===== config.mk =====
export PLATFORM = ihp-sg13g2
export DESIGN_NAME = regwrite_queue
export DESIGN_NICKNAME = d
export VERILOG_FILES = /design/src/rtl/regwq_pkg.sv /design/src/rtl/regwq_fwd.sv /design/src/rtl/regwrite_queue.sv
export SDC_FILE = /design/constraint.sdc
export NUM_CORES = 1
export LEC_CHECK = 0
export BUFFER_PORTS_ARGS = -buffer_cell sg13g2_buf_4
export CAP_MARGIN = 25
export CORE_AREA = 18 18 177 180
export CTS_CLUSTER_SIZE = 7
export DETAILED_ROUTE_END_ITERATION = 6
export DIE_AREA = 0 0 195 198
export PLACE_DENSITY = 0.77
export SETUP_SLACK_MARGIN = 0.05
export SYNTH_ARGS = -nofsm -noshare
export SYNTH_HDL_FRONTEND = slang
export SYNTH_SLANG_ARGS = --single-unit
export TNS_END_PERCENT = 20

===== constraint.sdc =====
create_clock -name clk -period 2.9 [get_ports clk]
set_clock_uncertainty 0.2 [all_clocks]
set_input_delay 0.725 -clock clk [delete_from_list [all_inputs] [get_ports clk]]
set_output_delay 0.725 -clock clk [all_outputs]
set_load 0.02 [all_outputs]

===== src/rtl/regwq_pkg.sv =====
// Shared constants and the default-width entry layout for the register write-back queue.
// Instances with other widths build the same {addr, data} layout from their own parameters.
package regwq_pkg;

    localparam int REGWQ_DEFAULT_N     = 16;
    localparam int REGWQ_DEFAULT_R     = 4;
    localparam int REGWQ_DEFAULT_DEPTH = 4;

    typedef struct packed {
        logic [REGWQ_DEFAULT_R-1:0] addr;
        logic [REGWQ_DEFAULT_N-1:0] data;
    } regwq_entry_t;

    // Pointer width for a power-of-two depth, never narrower than one bit.
    function automatic int regwq_ptr_w(input int depth);
        return (depth > 1) ? $clog2(depth) : 1;
    endfunction

endpackage


===== src/rtl/regwq_fwd.sv =====
// Youngest-match search over the queue contents ordered oldest (index 0) to youngest.
// Register 0 never forwards.
module regwq_fwd
    import regwq_pkg::*;
#(
    parameter int n     = REGWQ_DEFAULT_N,
    parameter int r     = REGWQ_DEFAULT_R,
    parameter int DEPTH = REGWQ_DEFAULT_DEPTH
) (
    input  logic [r-1:0]            ra_i,
    input  logic [DEPTH-1:0][r-1:0] addr_i,
    input  logic [DEPTH-1:0][n-1:0] data_i,
    input  logic [DEPTH-1:0]        vld_i,
    output logic                    hit_o,
    output logic [n-1:0]            data_o
);

    // Later (younger) matches overwrite earlier ones.
    always_comb begin
        hit_o  = 1'b0;
        data_o = '0;
        if (ra_i != '0) begin
            for (int k = 0; k < DEPTH; k++) begin
                if (vld_i[k] && (addr_i[k] == ra_i)) begin
                    hit_o  = 1'b1;
                    data_o = data_i[k];
                end
            end
        end
    end

endmodule


===== src/rtl/regwrite_queue.sv =====
// Write-back queue between ALU/load results and a single register-file write port,
// with pending-write forwarding for two read ports.
module regwrite_queue
    import regwq_pkg::*;
#(
    parameter int n     = REGWQ_DEFAULT_N,
    parameter int r     = REGWQ_DEFAULT_R,
    parameter int DEPTH = REGWQ_DEFAULT_DEPTH
) (
    input  logic                       clk,
    input  logic                       rst,
    input  logic                       alu_valid,
    input  logic [r-1:0]               alu_addr,
    input  logic [n-1:0]               alu_data,
    input  logic                       mem_valid,
    input  logic [r-1:0]               mem_addr,
    input  logic [n-1:0]               mem_data,
    output logic                       enq_ready,
    output logic                       we3,
    output logic [r-1:0]               wa3,
    output logic [n-1:0]               wd3,
    input  logic [r-1:0]               ra1,
    input  logic [r-1:0]               ra2,
    output logic                       fwd1_hit,
    output logic [n-1:0]               fwd1_data,
    output logic                       fwd2_hit,
    output logic [n-1:0]               fwd2_data,
    output logic [$clog2(DEPTH+1)-1:0] count,
    output logic                       empty
);

    localparam int PW = regwq_ptr_w(DEPTH);
    localparam int CW = $clog2(DEPTH + 1);

    typedef struct packed {
        logic [r-1:0] addr;
        logic [n-1:0] data;
    } entry_t;

    entry_t        mem_q [DEPTH];
    logic [PW-1:0] rd_ptr_q, rd_ptr_d;
    logic [PW-1:0] wr_ptr_q, wr_ptr_d;
    logic [PW-1:0] wr_ptr_alu;
    logic [CW-1:0] count_q, count_d;
    logic          push_mem, push_alu, pop;
    entry_t        head;

    // Two free slots are demanded so a dual push can never overflow.
    assign enq_ready  = (count_q <= CW'(DEPTH - 2));
    assign push_mem   = mem_valid && enq_ready && (mem_addr != '0);
    assign push_alu   = alu_valid && enq_ready && (alu_addr != '0);
    assign pop        = (count_q != '0);
    assign wr_ptr_alu = wr_ptr_q + PW'(push_mem);

    always_comb begin
        wr_ptr_d = wr_ptr_q + PW'(push_mem) + PW'(push_alu);
        rd_ptr_d = rd_ptr_q + PW'(pop);
        count_d  = count_q + CW'(push_mem) + CW'(push_alu) - CW'(pop);
    end

    always_ff @(posedge clk or posedge rst) begin
        if (rst) begin
            rd_ptr_q <= '0;
            wr_ptr_q <= '0;
            count_q  <= '0;
        end else begin
            rd_ptr_q <= rd_ptr_d;
            wr_ptr_q <= wr_ptr_d;
            count_q  <= count_d;
        end
    end

    // Load result takes the older slot when both producers push together.
    always_ff @(posedge clk) begin
        if (push_mem) mem_q[wr_ptr_q]   <= '{addr: mem_addr, data: mem_data};
        if (push_alu) mem_q[wr_ptr_alu] <= '{addr: alu_addr, data: alu_data};
    end

    assign head  = mem_q[rd_ptr_q];
    assign we3   = pop;
    assign wa3   = pop ? head.addr : '0;
    assign wd3   = pop ? head.data : '0;
    assign count = count_q;
    assign empty = (count_q == '0);

    logic [DEPTH-1:0][r-1:0] ord_addr;
    logic [DEPTH-1:0][n-1:0] ord_data;
    logic [DEPTH-1:0]        ord_vld;

    genvar gi;
    generate
        for (gi = 0; gi < DEPTH; gi++) begin : g_ord
            logic [PW-1:0] idx;
            assign idx          = rd_ptr_q + PW'(gi);
            assign ord_addr[gi] = mem_q[idx].addr;
            assign ord_data[gi] = mem_q[idx].data;
            assign ord_vld[gi]  = (CW'(gi) < count_q);
        end
    endgenerate

    logic [1:0][r-1:0] ra_all;
    logic [1:0]        hit_all;
    logic [1:0][n-1:0] fdata_all;

    assign ra_all = {ra2, ra1};

    generate
        for (gi = 0; gi < 2; gi++) begin : g_fwd
            regwq_fwd #(
                .n     (n),
                .r     (r),
                .DEPTH (DEPTH)
            ) u_fwd (
                .ra_i   (ra_all[gi]),
                .addr_i (ord_addr),
                .data_i (ord_data),
                .vld_i  (ord_vld),
                .hit_o  (hit_all[gi]),
                .data_o (fdata_all[gi])
            );
        end
    endgenerate

    assign fwd1_hit  = hit_all[0];
    assign fwd1_data = fdata_all[0];
    assign fwd2_hit  = hit_all[1];
    assign fwd2_data = fdata_all[1];

endmodule


==> results of run 1 <==
## worst paths after layout
path / start / endpoint / cells past startpoint
worst min-delay path: wr_ptr_q[1]$_DFF_PP0_ / wr_ptr_q[1]$_DFF_PP0_ / 1
worst max-delay path: rd_ptr_q[1]$_DFF_PP0_ / fwd1_data[12] / 12
max in group asynchronous: rst / wr_ptr_q[1]$_DFF_PP0_ / 2
worst min register to register: wr_ptr_q[1]$_DFF_PP0_ / wr_ptr_q[1]$_DFF_PP0_ / 1
worst max register to register: count[2]$_DFF_PP0_ / mem_q[1][7]$_DFFE_PP_ / 9
min in group asynchronous: rst / rd_ptr_q[1]$_DFF_PP0_ / 2
## sequential cells by signal, summed over array words and instances, names as in the netlist
| name | count |
|---|---|
| count | 3 |
| wr_ptr_q | 2 |
| mem_q | 80 |
| rd_ptr_q | 2 |
## worst reg2reg max path, stage delays in order, from the launching register on
cell and delay [ns]:
dfrbpq_1 0.21, buf_1 0.15, a21o_1 0.21, inv_2 0.09, nand3_1 0.19, a21oi_1 0.17, buf_1 0.25, buf_1 0.27
mux2_1 0.21, mux2_1 0.12
## layer usage
metal / track usage, % / share of wire [%] / vias up
Metal3: 18.9 / 48 / 347
Metal1: - / - / 3695
Metal2: 25.0 / 46 / 3335
Metal4: 0.0927 / 5.6 / 4
Metal5: 0 / 0.15 / -
## report_power, final
group          internal (mW)  switching [mW]
logic                   2.57            2.66
registers               2.44           0.338
clock network          0.834           0.374
## through the flow
stage	hold WS (ns)	area (sq um)	util (%)	worst slack [ns]	power, mW
final	0.105	16900	67.2	0.0734	9.21
after global routing	0.128	16900	67.2	-0.0495	9.74
after CTS	0.109	16700	66.3	0.0150	9.02
after detailed placement	0.0987	15500	61.8	0.0184	7.64
after global placement	0.0859	15500	61.8	0.0286	7.53
after floorplan	0.0702	14200	-	0.195	6.30
## final cells by class
cell class,count,area (sq um)
Clock buffer,17,749
Clock inverter,9,49.0
Fill cell,1205,8250
Inverter,50,276
Multi-Input combinational cell,657,8040
Sequential cell,87,4270
Tie cell,80,581
Timing Repair Buffer,250,2940
## kinds of logic (layout without fill, tap and decap cells)
family,Yosys count,after routing,synth area share [%]
AND/OR/NAND/NOR,250,250,16.4
AO/OA/AOI/OAI,235,235,17.9
buffers and inverters,146,326,9.94
multiplexers,138,138,20.7
flip-flops,87,87,31.3
XOR/XNOR,34,34,3.62
other,1,80,0.0533
## timing repair
| action | CTS | global route |
|---|---|---|
| gates resized for setup | 33 | 36 |
| setup buffers | 24 | 9 |
| endpoints found under the setup margin | 35 | 34 |
| pin swaps | 5 | 24 |
| gates cloned | 0 | 0 |
## cell usage in the layout (no fill, tap or decap), types with 5 or more instances in the layout
cell type	synthesis	final
a21oi_1	20	19
a221oi_1	36	36
a22oi_1	61	61
and2_1	27	27
buf_1	47	82
buf_16	5	16
buf_2	32	36
buf_4	7	121
buf_8	5	12
dfrbpq_1	87	85
inv_1	48	57
mux2_1	122	122
mux4_1	16	16
nand2_1	89	89
nand3_1	8	8
nand4_1	5	5
nor2_1	52	49
nor2b_1	19	19
nor3_2	21	25
o21ai_1	117	117
or2_1	7	6
tiehi	1	80
xnor2_1	26	26
xor2_1	8	8
==> reports/qor.yml, run 1 <==
synth:
  synth_area_leader_cell: "dfrbpq_1"
  synth_area_per_cell_sq_um: 15.3
  synth_cell_types: 34
  synth_seq_cells: 87
  synth_top_cell_area_share_pct: 31.3
  ys_top_cells_by_count: "mux2_1 (122), o21ai_1 (117), nand2_1 (89), dfrbpq_1 (87), a22oi_1 (61)"
  synth.top_cells.by_area: "dfrbpq_1 (31%), mux2_1 (16%), o21ai_1 (7.8%), a22oi_1 (4.9%), nand2_1 (4.7%)"
  syn_area_sq_mm: 0.0136
  yosys.cell_count.top_type: "mux2_1"
  yosysWarningCount: 1
  synthFlopType: "dfrbpq_1"
  syn_inst: 891
  yosysSeqAreaShare_pct: 31.3
floorplanning:
  io_pins: 112
  core_area_sq_mm: 0.0251
  die_area_sq_mm: 0.0386
  tap_cells: 0
  die_y_um: 198
  start_util_pct: 54.2
  die_w_um: 195
  num_rows: 42
clock_network:
  cts_root_buf: "buf_8"
  cts_tree: "done"
  clk_path_buf_depth: 2
  clk_pin_slew_ns: 0.03
  hold_buffers: 0
  clkLatencyLatePin_ns: 0.29
  cts_buffers: 17
  h-tree-depth: 4
  cts.sinks: 87
setup_path:
  crit_top_cell: "buf_4"
  crit_arrival_ns: 1.90
  end_kind: "output port"
  cp.buffers_inverters: 6
  cp.required_ns: 1.98
  timing_worst_setup_path_type: "register to output port"
  start_kind: "register"
  cp_max_fo: 8
  crit_chain: "buf_8 > buf_4 > buf_8 > buf_4 > buf_2 > mux2_1 > nor2b_1 > a21oi_2 > nor2_2 > a221oi_1 > nor3_2 > buf_4"
  cp_slowest_cell: "a221oi_1"
  ff2ff_setup_slack_ns: 0.71
  cpPeakStageDelay_ns: 0.22
  critical-path-top-delay-family: "buffers and inverters"
sta:
  final_max_slew_viol_count: 0
  rsz0062_at_grt: "true"
  max_freq_ghz: 0.354
  hold_violations: 0
  period_share_pct: 97.5
  finalSetupViolCount: 0
  min_period_ns: 2.83
  fin_setup_tns_ns: 0
  slew_headroom_pct: 84.9
  tightest_slew_ns: 0.378
  fanout_violations: 1
grt:
  grt_pass1_wl_um: 49000
  grt_pass1_vias: 7340
  gr-total-overflow: 0
  grt_usage_pct: 10.8
  grt_max_degree: 17
  antenna_found_initial: 0
finish:
  area_growth_pct: 24.1
  drive_gt1_share_pct: 19.2
  stdcell_count: 1150
  fin_nets: 1195
  antenna_cells: 0
run_status:
  violations: "max-fanout violations"
  outcome: "finished with violations"
drt:
  postRouteAntennaNets: 0
  metal2Wirelength_um: 14900
  drt_iter0_drc: 498
  wl_metal3_um: 15600
  wl_per_cell_um: 28.1
  drc: 0
  vias_per_cell: 6.42
  via_count: 7381
  wl_metal4_um: 1800
  routed_wl_um: 32300
  drtPass1Iterations: 5
power_and_ir_drop:
  peakVddDrop_v: 0.0103
  p_per_area_mw_per_mm2: 545
  leakage_nw: 647
place:
  gp_congestion: 0.561
  dp_cells: 1093
  dp_hpwl_um: 25600
  io_buffers: 111
flow_run:
  cap_violations: 0
worst_hold_path:
  hold_class: "register to register"
(Power assumes the default switching activity.)
==> inputs of run 2 (changes only) <==
CELL_PAD_IN_SITES_DETAIL_PLACEMENT = 0   (was default)
CELL_PAD_IN_SITES_GLOBAL_PLACEMENT = 1   (was default)
CORE_AREA = 18 18 183 186   (was 18 18 177 180)
DIE_AREA = 0 0 201 204   (was 0 0 195 198)
PLACE_DENSITY = 0.88   (was 0.77)
clock period = 3.4 ns   (was 2.9 ns; I/O delays follow)
==> reports/qor.yml, run 2 (synthesized netlist as in run 1, its figures left out) <==
finish:
  drive_gt1_share_pct: 15.5  # was 19.2%
  fin_util_pct: 59.7  # was 67.2%
  finalInstanceArea_sq_mm: 0.0163  # was 0.0169 sq mm
  layout_commonest_cell: "mux2_1"  # unchanged
  area_growth_pct: 19.9  # was 24.1%
  fillers: 1483  # was 1205
  fin_nets: 1160  # was 1195
  top_register: "mem_q"  # unchanged
  mostFrequentLayoutCells: "mux2_1 (122), o21ai_1 (117), buf_4 (112)"  # was mux2_1 (122), buf_4 (121), o21ai_1 (117)
  antenna_cells: 0  # unchanged
  largest_reg_flops: 80  # unchanged
power_and_ir_drop:
  leakage_nw: 796  # was 647 nW
  p_per_area_mw_per_mm2: 463  # was 545 mW/mm^2
  peakVddDrop_v: 0.00696  # was 0.0103 V
run_status:
  outcome: "finished with violations"  # unchanged
  violations: "max-fanout violations"  # unchanged
floorplanning:
  die_area_sq_mm: 0.0410  # was 0.0386 sq mm
  tap_cells: 0  # unchanged
  die_y_um: 204  # was 198 um
  io_pins: 112  # unchanged
  die_w_um: 201  # was 195 um
  num_rows: 44  # was 42
  start_util_pct: 49.7  # was 54.2%
  core_area_sq_mm: 0.0274  # was 0.0251 sq mm
sta:
  hold_violations: 0  # unchanged
  slew_headroom_pct: 84.5  # was 84.9%
  worst_hold_slack_ns: 0.112  # was 0.105 ns
  finalSetupViolCount: 0  # unchanged
  final_max_slew_viol_count: 0  # unchanged
  min_period_ns: 3.21
  tightest_slew_ns: 0.388  # was 0.378 ns
  fin_setup_tns_ns: 0  # unchanged
  max_freq_ghz: 0.312
  fanout_violations: 1  # unchanged
  rsz0062_at_grt: "true"  # unchanged
  period_share_pct: 94.3
clock_network:
  clkLatencyLatePin_ns: 0.29  # about the same
  clk_path_buf_depth: 2  # unchanged
  cts.sinks: 87  # unchanged
  hold_buffers: 0  # unchanged
  cts_buffers: 17  # unchanged
  h-tree-depth: 4  # unchanged
  cts_root_buf: "buf_8"  # unchanged
  clk_pin_slew_ns: 0.03  # about the same
  cts_tree: "done"  # unchanged
setup_path:
  end_kind: "output port"  # unchanged
  cp.required_ns: 2.35  # was 1.98 ns
  cp_max_fo: 8  # unchanged
  crit_arrival_ns: 2.16  # was 1.90 ns
  cp.buffers_inverters: 4  # was 6
  timing_worst_setup_path_type: "register to output port"  # unchanged
  start_kind: "register"  # unchanged
  crit_chain: "buf_1 > mux4_1 > xor2_1 > nor4_2 > buf_1 > buf_1 > a221oi_1 > nor3_2 > buf_4"  # was buf_8 > buf_4 > buf_8 > buf_4 > buf_2 > mux2_1 > nor2b_1 > a21oi_2 > nor2_2 > a221oi_1 > nor3_2 > buf_4
  cpPeakStageDelay_ns: 0.31  # was 0.22 ns
  crit_top_cell: "buf_1"  # was buf_4
  critical-path-top-delay-family: "buffers and inverters"  # unchanged
  cp_slowest_cell: "mux4_1"  # was a221oi_1
place:
  dpl-instance-area_sq_mm: 0.0155  # about the same
  dp_hpwl_um: 26300  # was 25600 um
  io_buffers: 111  # unchanged
  gp_congestion: 0.496  # was 0.561
grt:
  grt_max_degree: 17  # unchanged
  top_usage_layer: "Metal2"  # unchanged
  antenna_found_initial: 0  # unchanged
  grt_use_metal3_pct: 18.3  # was 18.9%
  grt_pass1_vias: 7152  # was 7340
  grt_pass1_wl_um: 48500  # was 49000 um
  metal4_usage_pct: 0.116  # was 0.0927%
  grt_usage_pct: 10.3  # was 10.8%
  gr-usage-metal2_pct: 23.0  # was 25.0%
  gr-total-overflow: 0  # unchanged
drt:
  drt_iter0_drc: 381  # was 498
  routed_wl_um: 31800  # was 32300 um
  postRouteAntennaNets: 0  # unchanged
  wl_per_cell_um: 28.5  # was 28.1 um
  vias_per_cell: 6.23  # was 6.42
  drc: 0  # unchanged
  via_count: 6947  # was 7381
  drtPass1Iterations: 4  # was 5
flow_run:
  cap_violations: 0  # unchanged
worst_hold_path:
  hold_class: "register to register"  # unchanged
-- run 2: changes by cell type in the layout (fill, tap and decap cells not counted), moves of 3 or more --
| cell | previous run | this run |
|---|---|---|
| nor2_2 | 3 | 0 |
| buf_2 | 36 | 16 |
| buf_8 | 12 | 2 |
| buf_1 | 82 | 86 |
| nor2_1 | 49 | 52 |
| nor3_2 | 25 | 21 |
| nor3_1 | 3 | 7 |
| buf_4 | 121 | 112 |
-- run 2: routing by layer --
metal / vias up / wire length, um
Metal1: 3620 / -
Metal4: 4 / 961
Metal5: - / 38
Metal3: 166 / 15500
Metal2: 3157 / 15300
-- run 2: layout make-up --
cell class / count / area, sq um / area share, %
clock inverter: 9 / 49.0 / 0.300
multi-input combinational: 657 / 8000 / 49.0
tie: 80 / 581 / 3.55
inverter: 50 / 276 / 1.69
sequential: 87 / 4270 / 26.1
clock buffer: 17 / 749 / 4.59
timing repair buffer: 215 / 2420 / 14.8
-- run 2: path summary, 6_finish.rpt --
path / start / endpoint / slack (ns) / cells after the start
hold / removal: mem_q[3][7]$_DFFE_PP_ / mem_q[3][7]$_DFFE_PP_ / 0.11 / 2
max in group asynchronous: rst / rd_ptr_q[1]$_DFF_PP0_ / 2.21 / 2
setup / recovery: rd_ptr_q[1]$_DFF_PP0_ / fwd2_data[11] / 0.19 / 9
setup reg to reg: count[1]$_DFF_PP0_ / mem_q[1][7]$_DFFE_PP_ / 1.24 / 8
min in group asynchronous: rst / wr_ptr_q[1]$_DFF_PP0_ / 0.77 / 2
hold reg to reg: mem_q[3][7]$_DFFE_PP_ / mem_q[3][7]$_DFFE_PP_ / 0.11 / 2
-- run 2: tightest hold or removal path, stage by stage, from the launching register on --
cell and delay [ns]:
dfrbpq_1 0.20, nand2_1 0.04, nand2_1 0.04
-- run 2: what timing repair did --
action | 4_1_cts | 5_1_grt
setup buffers | 0 | 5
setup endpoints to repair | 1 | 30
gates resized for setup | 1 | 10
pin swaps | 0 | 3
-- run 2: through the flow --
step / power, mW / cells / worst slack [ns]
global route: 8.06 / 1115 / 0.0382
floorplan: 5.37 / 970 / 0.445
global placement: 6.44 / 1084 / 0.236
CTS: 7.58 / 1110 / 0.0538
detailed placement: 6.51 / 1084 / 0.219
finish: 7.57 / 1115 / 0.194
-- run 2: report_power, final --
part	switching (mW)	total, mW	internal (mW)
combinational	2.15	4.17	2.02
sequential	0.285	2.37	2.08
clock	0.324	1.04	0.711
==> inputs of run 3 (changes only) <==
PLACE_DENSITY = 0.95   (was 0.88)
==> reports/qor.yml, run 3 (synthesized netlist as in run 1, its figures left out) <==
floorplanning:
  io_pins: 112  # unchanged
  die_w_um: 201  # unchanged
  core_area_sq_mm: 0.0274  # unchanged
  tap_cells: 0  # unchanged
  die_y_um: 204  # unchanged
  start_util_pct: 49.7  # unchanged
  die_area_sq_mm: 0.0410  # unchanged
  num_rows: 44  # unchanged
drt:
  drt_iter0_drc: 386  # was 381
  drtPass1Iterations: 5  # was 4
  postRouteAntennaNets: 0  # unchanged
  routed_wl_um: 31000  # was 31800 um
  vias_per_cell: 6.20  # was 6.23
  drc: 0  # unchanged
  via_count: 6891  # was 6947
  wl_per_cell_um: 27.9  # was 28.5 um
power_and_ir_drop:
  p_per_area_mw_per_mm2: 464  # was 463 mW/mm^2
  leakage_nw: 807  # was 796 nW
  peakVddDrop_v: 0.00564  # was 0.00696 V
setup_path:
  critical-path-top-delay-family: "buffers and inverters"  # unchanged
  timing_worst_setup_path_type: "register to output port"  # unchanged
  cp.buffers_inverters: 5  # was 4
  cp_max_fo: 8  # unchanged
  crit_arrival_ns: 2.17  # was 2.16 ns
  cp.depth: 11  # was 9
  end_kind: "output port"  # unchanged
  r2r.worst_path.cells: 9  # was 8
  cp.required_ns: 2.35  # about the same
  start_kind: "register"  # unchanged
  cpPeakStageDelay_ns: 0.29  # was 0.31 ns
  cp_slowest_cell: "mux4_1"  # unchanged
  crit_chain: "buf_8 > buf_1 > mux4_1 > xnor2_1 > nand4_1 > o21ai_1 > buf_4 > buf_1 > a221oi_1 > nor3_2 > buf_4"  # was buf_1 > mux4_1 > xor2_1 > nor4_2 > buf_1 > buf_1 > a221oi_1 > nor3_2 > buf_4
sta:
  worst_hold_slack_ns: 0.0997  # was 0.112 ns
  tightest_slew_ns: 0.386  # was 0.388 ns
  max_freq_ghz: 0.311  # was 0.312 GHz
  min_period_ns: 3.22  # was 3.21 ns
  final_max_slew_viol_count: 0  # unchanged
  rsz0062_at_grt: "false"  # was true
  hold_violations: 0  # unchanged
  period_share_pct: 94.6  # was 94.3%
  fin_setup_tns_ns: 0  # unchanged
  slew_headroom_pct: 84.6  # was 84.5%
  timing.final.ws_setup_ns: 0.182  # was 0.194 ns
  fanout_violations: 1  # unchanged
  finalSetupViolCount: 0  # unchanged
grt:
  grt_pass1_vias: 7197  # was 7152
  antenna_found_initial: 0  # unchanged
  grt_usage_pct: 10.0  # was 10.3%
  grt_max_degree: 17  # unchanged
  grt_pass1_wl_um: 48100  # was 48500 um
  gr-total-overflow: 0  # unchanged
clock_network:
  cts_buffers: 17  # unchanged
  hold_buffers: 0  # unchanged
  cts_root_buf: "buf_8"  # unchanged
  clkLatencyLatePin_ns: 0.29  # about the same
  cts_tree: "done"  # unchanged
  clk_pin_slew_ns: 0.03  # about the same
  h-tree-depth: 4  # unchanged
  clk_path_buf_depth: 2  # unchanged
  cts.sinks: 87  # unchanged
finish:
  fin_util_pct: 59.6  # was 59.7%
  drive_gt1_share_pct: 15.9  # was 15.5%
  area_growth_pct: 19.8  # was 19.9%
  antenna_cells: 0  # unchanged
  fin_nets: 1156  # was 1160
  largest_reg_flops: 80  # unchanged
  layout_commonest_cell: "mux2_1"  # unchanged
  top_register: "mem_q"  # unchanged
  mostFrequentLayoutCells: "mux2_1 (122), o21ai_1 (117), buf_4 (113)"  # was mux2_1 (122), o21ai_1 (117), buf_4 (112)
  fillers: 1453  # was 1483
run_status:
  violations: "max-fanout violations"  # unchanged
  outcome: "finished with violations"  # unchanged
place:
  dp_hpwl_um: 25900  # was 26300 um
  place_ws_ns: 0.240  # was 0.219 ns
  gp_congestion: 0.512  # was 0.496
  io_buffers: 111  # unchanged
worst_hold_path:
  hold_class: "register to register"  # unchanged
  worstHoldPathCells: 1  # was 2
flow_run:
  cap_violations: 0  # unchanged
[run 3: timing repair]
action / CTS / global route
setup endpoints to repair: 5 / 31
setup buffers: 0 / 8
pin swaps: 0 / 3
gates resized for setup: 1 / 18
[run 3: power by group]
part | internal [mW] | switching [mW] | total, mW
Clock | 0.711 | 0.319 | 1.03
Combinational | 2.03 | 2.16 | 4.19
Sequential | 2.08 | 0.281 | 2.36
Total | 4.82 | 2.76 | 7.58
[run 3: worst paths after layout]
path | from | to | slack (ns)
min in group asynchronous | rst | wr_ptr_q[0]$_DFF_PP0_ | 0.74
max in group asynchronous | rst | count[0]$_DFF_PP0_ | 2.24
max reg2reg | count[2]$_DFF_PP0_ | mem_q[1][3]$_DFFE_PP_ | 1.22
min | rd_ptr_q[1]$_DFF_PP0_ | rd_ptr_q[1]$_DFF_PP0_ | 0.1
max | rd_ptr_q[0]$_DFF_PP0_ | fwd1_data[5] | 0.18
min reg2reg | rd_ptr_q[1]$_DFF_PP0_ | rd_ptr_q[1]$_DFF_PP0_ | 0.1
[run 3: final cells by class]
| class | instances | area (sq um) | share of cell area, % |
|---|---|---|---|
| Clock buffer | 17 | 749 | 4.59 |
| Sequential cell | 87 | 4260 | 26.1 |
| Timing Repair Buffer | 211 | 2400 | 14.7 |
| Tie cell | 80 | 581 | 3.56 |
| Multi-Input combinational cell | 657 | 8000 | 49.0 |
| Clock inverter | 9 | 49.0 | 0.300 |
| Inverter | 50 | 276 | 1.69 |
[run 3: layer usage]
layer   up-vias  global-route usage (%)  routed length, um
Metal5        -                       0                  0
Metal1     3613                       -                  -
Metal4        0                   0.221               1050
Metal3      200                    17.5              15000
Metal2     3078                    22.8              15000
[run 3: through the flow]
| stage | area [sq um] | cells | power, mW |
|---|---|---|---|
| 3_5_place_dp | 15400 | 1077 | 6.51 |
| 6_report | 16300 | 1111 | 7.58 |
| 2_1_floorplan | 14200 | 970 | 5.37 |
| 5_1_grt | 16300 | 1111 | 8.05 |
| 3_3_place_gp | 15400 | 1077 | 6.39 |
| 4_1_cts | 16200 | 1103 | 7.55 |
